`config.mk`:
```
export PLATFORM = ihp-sg13g2
export DESIGN_NAME = memory_router
export DESIGN_NICKNAME = d
export VERILOG_FILES = /design/src/rtl/memory_router.sv
export SDC_FILE = /design/constraint.sdc
export NUM_CORES = 1
export LEC_CHECK = 0
export ABC_AREA = 1
export BUFFER_PORTS_ARGS = -buffer_cell sg13g2_buf_2
export CAP_MARGIN = 20
export CORE_UTILIZATION = 54
export CTS_BUF_LIST = sg13g2_buf_16
export DETAILED_ROUTE_END_ITERATION = 6
export GPL_TIMING_DRIVEN = 1
export PLACE_DENSITY = 0.88
export SYNTH_ARGS = -nofsm -noshare
export SYNTH_HDL_FRONTEND = slang
export SYNTH_SLANG_ARGS = --single-unit
```
`constraint.sdc`:
```
create_clock -name clock -period 5.7 [get_ports clock]
set_input_delay 0.57 -clock clock [delete_from_list [all_inputs] [get_ports clock]]
set_output_delay 0.57 -clock clock [all_outputs]
set_load 0.02 [all_outputs]
```
`src/rtl/memory_router.sv`:
```
// Single-master, N-slave memory request router: decodes [base, top) windows,
// forwards a one-cycle request pulse and returns registered data, error or timeout.
module memory_router #(
    parameter int                   slaves    = 4,
    parameter logic [slaves*32-1:0] base_addr = {32'h200000, 32'h100000, 32'h20000, 32'h0},
    parameter logic [slaves*32-1:0] top_addr  = {32'h200010, 32'h100004, 32'h40000, 32'h20000},
    parameter int unsigned          timeout   = 255
) (
    input  logic                   clock,
    input  logic                   reset,
    input  logic                   m_valid,
    input  logic                   m_instr,
    input  logic [31:0]            m_addr,
    input  logic [31:0]            m_wdata,
    input  logic [3:0]             m_wstrb,
    output logic                   m_ready,
    output logic [31:0]            m_rdata,
    output logic                   m_error,
    output logic [slaves-1:0]      s_valid,
    output logic                   s_instr,
    output logic [31:0]            s_addr,
    output logic [31:0]            s_wdata,
    output logic [3:0]             s_wstrb,
    input  logic [slaves-1:0]      s_ready,
    input  logic [slaves*32-1:0]   s_rdata
);

    localparam int SelW = (slaves > 1) ? $clog2(slaves) : 1;

    typedef enum logic [2:0] {IDLE, REQ, WAIT, RESP, ERR} state_t;

    state_t            state_q, state_d;
    logic [SelW-1:0]   sel_q, sel_d;
    logic              sInstr_q, sInstr_d;
    logic [31:0]       sAddr_q, sAddr_d;
    logic [31:0]       sWdata_q, sWdata_d;
    logic [3:0]        sWstrb_q, sWstrb_d;
    logic [31:0]       rdata_q, rdata_d;
    logic [31:0]       waitCnt_q, waitCnt_d;

    logic              hit;
    logic [SelW-1:0]   hitIdx;
    logic [31:0]       hitOffset;
    logic              selReady;
    logic [31:0]       selRdata;

    // Scan from the highest index down so the lowest matching window wins;
    // an empty window (base >= top) can never satisfy both compares.
    always_comb begin
        hit       = 1'b0;
        hitIdx    = '0;
        hitOffset = '0;
        for (int i = slaves - 1; i >= 0; i--) begin
            if (m_addr >= base_addr[i*32 +: 32] && m_addr < top_addr[i*32 +: 32]) begin
                hit       = 1'b1;
                hitIdx    = SelW'(i);
                hitOffset = m_addr - base_addr[i*32 +: 32];
            end
        end
    end

    always_comb begin
        selReady = 1'b0;
        selRdata = '0;
        s_valid  = '0;
        for (int i = 0; i < slaves; i++) begin
            if (sel_q == SelW'(i)) begin
                selReady   = s_ready[i];
                selRdata   = s_rdata[i*32 +: 32];
                s_valid[i] = (state_q == REQ);
            end
        end
    end

    always_comb begin
        state_d   = state_q;
        sel_d     = sel_q;
        sInstr_d  = sInstr_q;
        sAddr_d   = sAddr_q;
        sWdata_d  = sWdata_q;
        sWstrb_d  = sWstrb_q;
        rdata_d   = rdata_q;
        waitCnt_d = waitCnt_q;
        case (state_q)
            IDLE: begin
                waitCnt_d = '0;
                if (m_valid) begin
                    if (hit) begin
                        sel_d    = hitIdx;
                        sInstr_d = m_instr;
                        sAddr_d  = hitOffset;
                        sWdata_d = m_wdata;
                        sWstrb_d = m_wstrb;
                        state_d  = REQ;
                    end else begin
                        rdata_d = '0;
                        state_d = ERR;
                    end
                end
            end
            REQ: begin
                waitCnt_d = '0;
                state_d   = WAIT;
            end
            WAIT: begin
                if (selReady) begin
                    rdata_d = selRdata;
                    state_d = RESP;
                end else if (timeout != 0 && waitCnt_q == timeout - 1) begin
                    rdata_d = '0;
                    state_d = ERR;
                end else if (waitCnt_q != '1) begin
                    waitCnt_d = waitCnt_q + 32'd1;
                end
            end
            RESP:    state_d = IDLE;
            ERR:     state_d = IDLE;
            default: state_d = IDLE;
        endcase
    end

    always_ff @(posedge clock) begin
        if (reset) begin
            state_q   <= IDLE;
            sel_q     <= '0;
            sInstr_q  <= 1'b0;
            sAddr_q   <= '0;
            sWdata_q  <= '0;
            sWstrb_q  <= '0;
            rdata_q   <= '0;
            waitCnt_q <= '0;
        end else begin
            state_q   <= state_d;
            sel_q     <= sel_d;
            sInstr_q  <= sInstr_d;
            sAddr_q   <= sAddr_d;
            sWdata_q  <= sWdata_d;
            sWstrb_q  <= sWstrb_d;
            rdata_q   <= rdata_d;
            waitCnt_q <= waitCnt_d;
        end
    end

    assign m_ready = (state_q == RESP) || (state_q == ERR);
    assign m_error = (state_q == ERR);
    assign m_rdata = rdata_q;
    assign s_instr = sInstr_q;
    assign s_addr  = sAddr_q;
    assign s_wdata = sWdata_q;
    assign s_wstrb = sWstrb_q;

endmodule

```
After elaboration in Yosys (flattened, before gate mapping)

Index checks and enable logic that the tools add are counted.

Word-level logic and storage cells: 85
Bits of input ports: 204
Bits in registers: 138

Magnitude comparators: 7
Reduce and logical (&&, ||, !) cells: 13
Mux-type cells: 38
Equal/unequal tests: 15
Add/sub/neg operators: 4

Operators by type and width:

| operator               | count |
|---|---|
| $mux 32                | 15 |
| $pmux 32 s2            | 2 |
| $add 32x1->32 const B  | 1 |
| $eq 32x8->1 const B    | 1 |
| $ge 32x18->1 const B   | 1 |
| $ge 32x21->1 const B   | 1 |
| $ge 32x22->1 const B   | 1 |
| $lt 32x18->1 const B   | 1 |
| $lt 32x19->1 const B   | 1 |
| $lt 32x21->1 const B   | 1 |
| $lt 32x22->1 const B   | 1 |
| $ne 32x32->1 const B   | 1 |
| $sub 32x18->32 const B | 1 |
| $sub 32x21->32 const B | 1 |
| $sub 32x22->32 const B | 1 |
| $mux 1                 | 12 |
| $mux 3                 | 4 |
| $ne 2x2->1 const B     | 5 |
| $pmux 3 s3             | 1 |
| $mux 2                 | 4 |
| $reduce_and 4->1       | 2 |
| $eq 3x2->1 const B     | 2 |
| $eq 2x2->1 const B     | 2 |
| $reduce_bool 2->1      | 2 |
| 11 further kinds       | 13 |

Depth between registers and ports, before layout

Gate-level depths: netlist of run 1.

Word-level depth: 9
Depth in mapped cells: 17
Gate-level depth less buffers: 15

Least setup slack after synthesis of run 1

OpenSTA, ideal clock, no wires.

Path type: register to register
From: reg waitCnt_q[0]
To: reg waitCnt_q[14]
Cell stages (with the launch flop): 18
Buffers on the path: 2
Path slack: 3635 ps
Period minus slack after synthesis: 2065 ps
Arrival time: 1947 ps
Required time: 5583 ps
Cells stage by stage: dfrbpq_1 nand2_2 nor3_2 nand4_1 nor3_2 nand4_1 nor3_2 nand4_1 nor3_2 nand4_1 nand2_1 nand2_1 buf_4 nand2_2 inv_8 buf_16 nor2_2 nor2_1

Longest elaborated chain between the ends: 5
Elaborated cells between the ends (all ways): 10
Those cells by class: 1 x add/sub; 4 x eq/ne; 4 x mux; 1 x reduce/logical

RTL lines:

| item                     | line | RTL |
|---|---|---|
| start: declaration       | 39   | `logic [31:0] waitCnt_q, waitCnt_d;` |
| start signal: assignment | 140  | `waitCnt_q <= waitCnt_d;` |
| $add 32x1->32            | 113  | `waitCnt_d = waitCnt_q + 32'd1;` |
| $mux 32                  | 112  | `end else if (waitCnt_q != '1) begin` |
| $mux 32                  | 109  | `end else if (timeout != 0 && waitCnt_q == timeout - 1) begin` |
| $mux 32                  | 106  | `if (selReady) begin` |
| $pmux 32 s2              | 84   | `case (state_q)` |

Several ways; a longest one is shown, not always the timed one. The select of a mux whose other input is x is not followed.
A chain may end at the register's enable or synchronous reset.

Worst setup path after layout of run 1

From: reg waitCnt_q[0]
To: reg waitCnt_q[24]

The elaborated chain is that of the path after synthesis.

==> flow_metrics.py, run 1 <==
metrics = {
    "logic_synthesis": {
        "yosys.area.top_type": "dfrbpq_1",
        "ys_types": 27,
        "syn_area_per_cell_sq_um": 14.3,
        "synth_common_cells": "dfrbpq_1, nand2_1, a21oi_1",
        "ys_seq_area_share_pct": 48.1,
        "yosys-top-cells-area": "dfrbpq_1, nand2_1, a21oi_1, a22oi_1, nand3_1",
        "synth_flop_cell": "dfrbpq_1",
        "yosys_warnings": 1,
        "synth-simple-area-share_pct": 22.9,
        "yosys-mux-area-fraction_pct": 0,
        "ys_ff_latch": 123,
        "synth_compound_area_share_pct": 19.3,
        "synth-xor-area-share_pct": 0,
        "syn-cell-area_sq_um": 12500,
        "synth_comb_area_leader": "simple AND/OR/NAND/NOR gates",
        "yosys.area.top_type_share_pct": 48.1,
        "synthCells": 877,
    },
    "place": {
        "post-place-ws_ns": 2.92,
        "numPortBuffers": 295,
        "placed_area_sq_um": 16100,
        "hpwl_microns": 27600,
        "gp_congestion": 0.611,
    },
    "die": {
        "core_sq_um": 22400,
        "die_area_sq_um": 35100,
        "rows": 39,
        "die-width_microns": 187,
        "die_y_microns": 187,
        "initial_core_util_pct": 56.0,
        "ios": 311,
        "num_tap_cells": 0,
    },
    "clocking": {
        "tritoncts": "done",
        "ctsResizeCount": 0,
        "cts_sinks": 123,
        "hold_buffers": 0,
        "ctsLongestPathBuffers": 3,
        "clk_pin_slew_worst_paths_ns": 0.02,
        "postCtsSetupBuffers": 0,
        "cts_buffers": 49,
        "htreeDepth": 5,
        "clockRootBuffer": "buf_16",
        "clock_latency_ns": 0.28,
    },
    "status": {
        "status": "finished, violations left",
        "violations": "max-fanout violations",
    },
    "route": {
        "vias": 8027,
        "vias_per_cell": 5.88,
        "dr.pass1.iters": 5,
        "drt_iter0_markers": 705,
        "ant_nets": 0,
        "routed_wl_microns": 37500,
        "wl_per_cell_microns": 27.5,
        "drc": 0,
    },
    "setup_path": {
        "r2r_cells": 17,
        "cp-end-kind": "flop",
        "timing.rr.start": "waitCnt_q[0]$_SDFFE_PP0P_",
        "slowest_delay_ns": 0.32,
        "crit_chain": "nand2_2, nor3_2, nand4_1, nor3_2, nand4_1, nor3_2, nand4_1, nor3_2, nand4_1, nand2_1, nand2_1, nand2_2, inv_8, buf_1, buf_1, nor2_1, nor2_1",
        "cp_max_fo": 7,
        "crit_family": "simple AND/OR/NAND/NOR gates",
        "critPathArrivalTime_ns": 3.05,
        "reg2reg_to": "waitCnt_q[24]$_SDFFE_PP0P_",
        "cp_num_buf_inv": 3,
        "required_ns": 5.86,
        "criticalPathCategory": "reg2reg",
        "r2r_slack_ns": 2.81,
        "cpMaxStageDelayCell": "nand4_1",
        "cp-start-kind": "flop",
    },
    "grt": {
        "grt_max_degree": 17,
        "antenna_found_initial": 0,
        "track_usage_pct": 14.0,
        "grt_pass1_wl_microns": 56700,
        "gr-total-overflow": 0,
        "grt_pass1_vias": 7783,
    },
    "timing": {
        "drv_fanout": 1,
        "hold_violations": 0,
        "drv_slew": 0,
        "slew_headroom_pct": 81.5,
        "setup_viol": 0,
        "fmax_mhz": 346,
        "finClkSkew_ns": 0.00597,
        "finalCritPeriodShare_pct": 50.7,
        "fin_ws_ns": 2.81,
        "worst_pin_slew_ns": 0.464,
        "finalSetupTns_ns": 0,
        "final.min_clock_period_ns": 2.89,
        "rsz0062_at_grt": "false",
    },
    "layout": {
        "drive_gt1_share_pct": 27.2,
        "fin_area_sq_um": 18400,
        "finalNetCount": 1566,
        "multi_input_area_sq_um": 5290,
        "diodes": 0,
        "regArea_sq_um": 6030,
        "fillers": 776,
        "areaGrowthSynthToFinish_pct": 46.5,
        "fin_util_pct": 82.1,
    },
    "power": {
        "p_leak_nw": 428,
        "ir_drop_mv": 7.35,
        "power_density_nw_per_um2": 198,
        "total_power_mw": 3.63,
    },
    "min_path": {
        "hold_class": "reg2reg",
        "worstHoldEndpoint": "m_rdata[27]$_SDFFE_PP0P_",
        "holdPathStages": 2,
        "min_from": "m_rdata[27]$_SDFFE_PP0P_",
    },
    "run": {
        "max_cap_viol_count": 0,
    },
}
-- worst reg2reg max path, stage by stage, from the launching register on --
cell and delay, ns:
dfrbpq_1 0.22, nand2_2 0.11, nor3_2 0.14, nand4_1 0.24
nor3_2 0.13, nand4_1 0.24, nor3_2 0.18, nand4_1 0.32
nor3_2 0.21, nand4_1 0.14, nand2_1 0.06, nand2_1 0.15
nand2_2 0.13, inv_8 0.05, buf_1 0.14, buf_1 0.16
nor2_1 0.10, nor2_1 0.06
-- cells by family (layout without fill, tap and decap cells) --
family	after synthesis	after routing
other	2	138
and+or+nand+nor	339	339
buffers and inverters	173	525
DFF	123	123
AOI/OAI and AO/OA	240	240
-- layout make-up --
class | count | share of cell area, %
Tie cell | 138 | 5.46
Clock inverter | 5 | 0.148
Clock buffer | 49 | 12.1
Sequential cell | 123 | 32.8
Timing Repair Buffer | 375 | 17.7
Multi-Input combinational cell | 579 | 28.8
Inverter | 96 | 2.92
-- routing by layer --
metal,wire [microns],GRT usage (%),share of wire [%]
Metal5,17,0,0.045
Metal2,19800,37.7,53
Metal3,14800,19.7,39
Metal4,2860,0.769,7.6
-- layout by cell type, fill, tap and decap left out --
cell,netlist,final
nand4_1,8,8
nor2b_1,4,4
nand2b_1,14,14
nor4_1,17,17
a22oi_1,66,66
nor3_2,4,4
a221oi_1,1,1
nor3_1,8,8
o21ai_1,42,42
a21o_1,33,33
and3_1,1,1
nand2_1,123,123
nand2_2,2,2
buf_2,0,295
tiehi,1,123
and2_1,2,2
buf_16,2,49
tielo,1,15
inv_8,1,1
inv_1,95,100
nor2_2,20,20
a21oi_1,98,98
nand3b_1,1,1
nand3_1,74,74
buf_1,71,80
dfrbpq_1,123,123
nor2_1,61,61
-- per-stage QoR --
step | cells | hold WS, ns
after floorplan | 1013 | 0.281
after global placement | 1311 | 0.288
after detailed placement | 1311 | 0.290
after CTS | 1365 | 0.297
after global routing | 1365 | 0.317
final | 1365 | 0.299
-- power breakdown --
part           switching [mW]  internal (mW)
logic                   0.370          0.216
clock network           0.411           1.25
registers              0.0658           1.32
total                   0.847           2.78
-- how the worst max path moves through the flow --
stage          cells after the start                       from                          to
2_1_floorplan                     17  waitCnt_q[0]$_SDFFE_PP0P_  waitCnt_q[14]$_SDFFE_PP0P_
5_1_grt                           17  waitCnt_q[0]$_SDFFE_PP0P_  waitCnt_q[14]$_SDFFE_PP0P_
3_5_place_dp                      17  waitCnt_q[0]$_SDFFE_PP0P_  waitCnt_q[16]$_SDFFE_PP0P_
3_3_place_gp                      17                 m_addr[24]     s_wstrb[0]$_SDFFE_PP0P_
6_report                          17  waitCnt_q[0]$_SDFFE_PP0P_  waitCnt_q[24]$_SDFFE_PP0P_
4_1_cts                           17  waitCnt_q[0]$_SDFFE_PP0P_  waitCnt_q[16]$_SDFFE_PP0P_
-- flip-flops by register name (all words and copies together) (netlist names) --
signal and cells:
state_q 3, waitCnt_q 32, s_addr 17, s_wstrb 4, s_instr 1, sel_q 2, s_wdata 32, m_rdata 32
No activity file was read; power rests on OpenSTA's default activity.
==> inputs of run 2 (changes only) <==
--- a/config.mk
+++ b/config.mk
@@ -5,14 +5,14 @@
 export SDC_FILE = /design/constraint.sdc
 export NUM_CORES = 1
 export LEC_CHECK = 0
-export ABC_AREA = 1
+export ABC_AREA = 0
 export BUFFER_PORTS_ARGS = -buffer_cell sg13g2_buf_2
 export CAP_MARGIN = 20
-export CORE_UTILIZATION = 54
+export CORE_UTILIZATION = 50
 export CTS_BUF_LIST = sg13g2_buf_16
 export DETAILED_ROUTE_END_ITERATION = 6
 export GPL_TIMING_DRIVEN = 1
-export PLACE_DENSITY = 0.88
+export PLACE_DENSITY = 0.82
 export SYNTH_ARGS = -nofsm -noshare
 export SYNTH_HDL_FRONTEND = slang
 export SYNTH_SLANG_ARGS = --single-unit
==> constraint.sdc (replaced) <==
create_clock -name clock -period 2.97 [get_ports clock]
set_input_delay 0.297 -clock clock [delete_from_list [all_inputs] [get_ports clock]]
set_output_delay 0.297 -clock clock [all_outputs]
set_load 0.02 [all_outputs]
==> flow_metrics.py, run 2 <==
metrics = {
    "grt": {
        "antenna_found_initial": 0,
        "grt_max_degree": 17,
        "gr-total-overflow": 0,
        "grt_pass1_wl_microns": 48800,
        "grt_pass1_vias": 6943,
        "track_usage_pct": 11.5,
    },
    "route": {
        "vias": 6702,
        "wl_metal4_microns": 1100,
        "drc": 0,
        "routed_wl_microns": 33300,
        "wl_per_cell_microns": 27.2,
        "drt_iter0_markers": 352,
        "wl_metal2_microns": 18000,
        "metal3_length_microns": 14200,
        "dr.pass1.iters": 4,
        "vias_per_cell": 5.47,
        "ant_nets": 0,
    },
    "setup_path": {
        "startpoint": "sel_q[1]$_SDFFE_PP0P_",
        "crit_chain": "mux4_1, inv_1, nand2b_1, nor3_1, buf_1, nand4_1, o21ai_1",
        "crit_family": "simple AND/OR/NAND/NOR gates",
        "r2r_cells": 7,
        "r2r_slack_ns": 0.91,
        "cp-start-kind": "flop",
        "critPathArrivalTime_ns": 2.22,
        "slowest_delay_ns": 0.43,
        "timing.rr.start": "sel_q[1]$_SDFFE_PP0P_",
        "cp_num_buf_inv": 2,
        "cp-end-kind": "flop",
        "reg2reg_to": "waitCnt_q[9]$_SDFFE_PP0P_",
        "endpoint": "waitCnt_q[9]$_SDFFE_PP0P_",
        "required_ns": 3.13,
        "cp_max_fo": 8,
        "path_depth": 7,
        "criticalPathCategory": "reg2reg",
        "cpMaxStageDelayCell": "mux4_1",
    },
    "timing": {
        "drv_fanout": 1,
        "fmax_mhz": 485,
        "rsz0062_at_grt": "false",
        "slew_headroom_pct": 80.8,
        "finClkSkew_ns": 0.00504,
        "worst_pin_slew_ns": 0.480,
        "final.min_clock_period_ns": 2.06,
        "drv_slew": 0,
        "hold_violations": 0,
        "finalCritPeriodShare_pct": 69.4,
        "finalSetupTns_ns": 0,
        "setup_viol": 0,
        "holdWs_ns": 0.181,
        "fin_ws_ns": 0.910,
    },
    "die": {
        "rows": 41,
        "ios": 311,
        "core_sq_um": 24500,
        "die_y_microns": 194,
        "die_area_sq_um": 37600,
        "initial_core_util_pct": 51.4,
        "num_tap_cells": 0,
        "die-width_microns": 194,
    },
    "clocking": {
        "postCtsSetupBuffers": 0,
        "cts_buffers": 49,
        "clock_latency_ns": 0.29,
        "cts_sinks": 123,
        "tritoncts": "done",
        "clockRootBuffer": "buf_16",
        "ctsResizeCount": 0,
        "htreeDepth": 5,
        "hold_buffers": 0,
        "ctsLongestPathBuffers": 3,
        "clk_pin_slew_worst_paths_ns": 0.02,
    },
    "power": {
        "power_density_nw_per_um2": 309,
        "p_leak_nw": 552,
        "ir_drop_mv": 5.61,
    },
    "place": {
        "post-place-ws_ns": 0.812,
        "hpwl_microns": 26200,
        "gp_congestion": 0.599,
        "numPortBuffers": 295,
    },
    "min_path": {
        "min_from": "m_addr[2]",
        "holdPathStages": 3,
        "hold_class": "in2reg",
    },
    "logic_synthesis": {
        "synth_common_cells": "nand2_1, dfrbpq_1, o21ai_1",
        "yosys-top-cells-area": "dfrbpq_1, mux4_1, nand2_1, o21ai_1, a21oi_1",
        "yosys.area.top_type_share_pct": 47.8,
        "ys_types": 30,
        "synthCells": 756,
        "yosys.area.top_type": "dfrbpq_1",
        "synth.most_common_cell": "nand2_1",
        "yosys_warnings": 1,
        "synth_flop_cell": "dfrbpq_1",
        "syn-cell-area_sq_um": 12600,
        "syn_area_per_cell_sq_um": 16.7,
        "ys_seq_area_share_pct": 47.8,
        "ys_ff_latch": 123,
    },
    "layout": {
        "regArea_sq_um": 6030,
        "final_cell_mix": "buf_2, nand2_1, dfrbpq_1, tiehi, o21ai_1",
        "fillers": 1043,
        "areaGrowthSynthToFinish_pct": 43.7,
        "diodes": 0,
        "multi_input_area_sq_um": 5440,
        "finalNetCount": 1426,
        "final_common_cell": "buf_2",
        "drive_gt1_share_pct": 28.3,
    },
    "status": {
        "status": "finished, violations left",
        "violations": "max-fanout violations",
    },
    "run": {
        "max_cap_viol_count": 0,
    },
}
[run 2: cells by family after synthesis]
| group | share of synthesized area, % |
|---|---|
| compound gates | 10.7 |
| other cells | 0.115 |
| simple gates | 22.2 |
| flops | 47.8 |
| buf+inv | 8.94 |
| mux | 10.3 |
[run 2: area by class of cell]
class | instances | area share, %
multi-input cells | 503 | 30.0
repair buffers | 355 | 17.2
clock inverters | 5 | 0.150
inverters | 52 | 1.56
flip-flops and latches | 123 | 33.3
tie cells | 138 | 5.53
clock buffers | 49 | 12.3
[run 2: worst min-delay path by stage]
stage and to:
2_1_floorplan waitCnt_q[7]$_SDFFE_PP0P_, 3_3_place_gp s_addr[4]$_SDFFE_PP0P_, 3_5_place_dp s_addr[10]$_SDFFE_PP0P_, 4_1_cts s_addr[2]$_SDFFE_PP0P_
5_1_grt s_addr[0]$_SDFFE_PP0P_, 6_report s_addr[2]$_SDFFE_PP0P_
[run 2: worst register-to-register path: stages, from the launching register on]
cell	delay, ns
dfrbpq_1	0.41
mux4_1	0.44
inv_1	0.15
nand2b_1	0.10
nor3_1	0.36
buf_1	0.27
nand4_1	0.15
o21ai_1	0.05
[run 2: layer usage]
layer	track usage [%]	up-vias	part of all wire, %
Metal5	0	-	0.012
Metal4	0.190	2	3.3
Metal3	17.9	177	43
Metal2	29.1	2989	54
Metal1	-	3534	-
[run 2: where the power goes]
part	switching, mW	internal, mW
Clock	0.772	2.39
Sequential	0.000785	2.25
Combinational	0.0925	0.0945
Total	0.865	4.73
[run 2: metrics by stage]
| stage | util [%] | cells | total power, mW | cell area (sq um) |
|---|---|---|---|---|
| floorplan | - | 892 | 2.35 | 13600 |
| global placement | 64.6 | 1171 | 2.44 | 15900 |
| detailed placement | 64.6 | 1171 | 2.44 | 15900 |
| CTS | 73.8 | 1225 | 5.61 | 18100 |
| global route | 73.8 | 1225 | 5.72 | 18100 |
| finish | 73.8 | 1225 | 5.60 | 18100 |
==> inputs of run 3 (changes only) <==
--- a/config.mk
+++ b/config.mk
@@ -5,14 +5,14 @@
 export SDC_FILE = /design/constraint.sdc
 export NUM_CORES = 1
 export LEC_CHECK = 0
-export ABC_AREA = 0
+export ABC_AREA = 1
 export BUFFER_PORTS_ARGS = -buffer_cell sg13g2_buf_2
 export CAP_MARGIN = 20
-export CORE_UTILIZATION = 50
+export CORE_UTILIZATION = 45
 export CTS_BUF_LIST = sg13g2_buf_16
 export DETAILED_ROUTE_END_ITERATION = 6
 export GPL_TIMING_DRIVEN = 1
-export PLACE_DENSITY = 0.82
+export PLACE_DENSITY = 0.78
 export SYNTH_ARGS = -nofsm -noshare
 export SYNTH_HDL_FRONTEND = slang
 export SYNTH_SLANG_ARGS = --single-unit
==> constraint.sdc (replaced) <==
create_clock -name clock -period 1.8 [get_ports clock]
set_input_delay 0.18 -clock clock [delete_from_list [all_inputs] [get_ports clock]]
set_output_delay 0.18 -clock clock [all_outputs]
set_load 0.02 [all_outputs]
==> flow_metrics.py, run 3 (synthesis results as in run 1) <==
metrics = {
    "timing": {
        "fin_ws_ns": -0.196,
        "holdWs_ns": 0.0537,
        "finalCritPeriodShare_pct": 111,
        "setup_viol": 32,
        "drv_slew": 0,
        "finalSetupTns_ns": -5.53,
        "rsz0062_at_grt": "true",
        "final.min_clock_period_ns": 2.00,
        "worst_pin_slew_ns": 0.252,
        "drv_fanout": 1,
        "finClkSkew_ns": 0.0186,
        "slew_headroom_pct": 89.9,
        "hold_violations": 0,
        "fmax_mhz": 501,
    },
    "setup_path": {
        "cpMaxStageDelayCell": "nand4_1",
        "cp_common_cell": "nand4_1",
        "cp_max_fo": 4,
        "critPathArrivalTime_ns": 2.16,
        "crit_chain": "nand2_1, inv_1, nand4_1, nor3_2, nand4_1, nor3_2, nand4_1, nor3_2, nand4_1, nand2_1, nand2_2, buf_2, buf_2, nand3_1, a21oi_1",
        "required_ns": 1.97,
        "cp_num_buf_inv": 3,
        "cp-start-kind": "flop",
        "crit_family": "simple AND/OR/NAND/NOR gates",
        "criticalPathCategory": "reg2reg",
        "slowest_delay_ns": 0.21,
        "cp-end-kind": "flop",
    },
    "layout": {
        "fillers": 1285,
        "areaGrowthSynthToFinish_pct": 53.9,
        "final_common_cell": "buf_2",
        "regArea_sq_um": 6030,
        "fin_area_sq_um": 19300,
        "finalNetCount": 1631,
        "drive_gt1_share_pct": 30.1,
        "stdcell_count": 1431,
        "final_cell_mix": "buf_2, tiehi, dfrbpq_1",
        "multi_input_area_sq_um": 5410,
        "diodes": 0,
    },
    "route": {
        "ant_nets": 0,
        "vias_per_cell": 5.37,
        "wl_metal2_microns": 20200,
        "drc": 0,
        "drt_iter0_markers": 461,
        "routed_wl_microns": 36100,
        "wl_per_cell_microns": 25.2,
        "wl_metal4_microns": 1440,
        "dr.pass1.iters": 4,
        "top_layer": "Metal4",
        "metal3_length_microns": 14500,
        "vias": 7688,
    },
    "power": {
        "power_density_nw_per_um2": 614,
        "power_frac_seq_pct": 36.7,
        "swShare_pct": 23.4,
        "pwr-share-clk_pct": 44.3,
        "ir_drop_mv": 10.9,
        "p_int_mw": 9.07,
        "p_leak_nw": 641,
        "power_frac_comb_pct": 19.0,
        "netSwitchingPower_mw": 2.77,
    },
    "die": {
        "num_tap_cells": 0,
        "initial_core_util_pct": 46.3,
        "die_y_microns": 202,
        "ios": 311,
        "core_sq_um": 27100,
        "rows": 43,
        "die_area_sq_um": 40700,
        "die-width_microns": 202,
    },
    "clocking": {
        "htreeDepth": 5,
        "clock_latency_ns": 0.29,
        "cts_sinks": 123,
        "ctsLongestPathBuffers": 3,
        "cts_buffers": 49,
        "hold_buffers": 0,
        "clk_pin_slew_worst_paths_ns": 0.02,
        "clockRootBuffer": "buf_16",
        "tritoncts": "done",
    },
    "grt": {
        "grt_pass1_vias": 7825,
        "grt_max_degree": 17,
        "antenna_found_initial": 0,
        "track_usage_pct": 11.6,
        "grt_pass1_wl_microns": 54600,
        "gr-total-overflow": 0,
    },
    "place": {
        "gp_congestion": 0.604,
        "placed_area_sq_um": 16700,
        "numPortBuffers": 295,
        "post-place-ws_ns": -0.133,
        "hpwl_microns": 28500,
        "dp.cells": 1355,
    },
    "status": {
        "status": "finished, violations left",
        "violations": "max-fanout violations, negative setup slack",
    },
    "min_path": {
        "hold_class": "in2reg",
    },
    "run": {
        "max_cap_viol_count": 0,
    },
}
[run 3: changes by cell type in the layout (fill, tap and decap cells not counted), sizes merged, moves of 33 or more]
cell | previous run | this run
buf | 404 | 489
a22oi | 0 | 66
nor2 | 16 | 81
o21ai | 97 | 42
a21oi | 47 | 98
inv | 57 | 102
nand3 | 39 | 74
mux4 | 33 | 0
[run 3: timing repair]
action	in CTS	in global routing
gates resized for setup	4	31
setup buffers	21	4
setup endpoints to repair	32	61
endpoints found under the hold margin	0	0
pin swaps	6	9
cloned	0	0
[run 3: path summary, 6_finish.rpt]
path	startpoint	end	slack, ns	depth (start not counted)
setup reg to reg	waitCnt_q[7]$_SDFFE_PP0P_	waitCnt_q[31]$_SDFFE_PP0P_	-0.20	15
hold reg to reg	m_rdata[6]$_SDFFE_PP0P_	m_rdata[6]$_SDFFE_PP0P_	0.30	2
setup / recovery	waitCnt_q[7]$_SDFFE_PP0P_	waitCnt_q[31]$_SDFFE_PP0P_	-0.20	15
hold / removal	m_wstrb[2]	s_wstrb[2]$_SDFFE_PP0P_	0.05	3
[run 3: metrics by stage]
step | total power [mW] | utilization [%]
2_1_floorplan | 5.69 | -
3_3_place_gp | 6.35 | 61.5
3_5_place_dp | 6.41 | 61.5
4_1_cts | 11.7 | 70.5
5_1_grt | 12.3 | 71.2
6_report | 11.8 | 71.2
[run 3: layout make-up]
class / count / area share (%)
timing repair buffer: 440 / 21.0
clock inverter: 6 / 0.169
tie: 138 / 5.19
clock buffer: 49 / 11.5
sequential: 123 / 31.3
multi-input combinational: 579 / 28.0
inverter: 96 / 2.80
[run 3: tightest hold or removal path, delay by kind of cell]
| family | cells | cell delay (ns) |
|---|---|---|
| AO/OA/AOI/OAI | 1 | 0.05 |
| buffers and inverters | 2 | 0.09 |
[run 3: layer usage]
layer   global-route usage, %  up-vias
Metal1                      -     4026
Metal2                   31.1     3414
Metal3                   16.7      248
Metal4                  0.195        0
Metal5                      0        -
[run 3: power groups by stage]
stage / sequential, mW / clock (mW) / combinational [mW]
CTS: 4.34 / 5.27 / 2.12
global route: 4.38 / 5.43 / 2.49
detailed placement: 4.36 / 0 / 2.05
finish: 4.35 / 5.24 / 2.25
global placement: 4.35 / 0 / 2.00
floorplan: 4.38 / 0 / 1.31
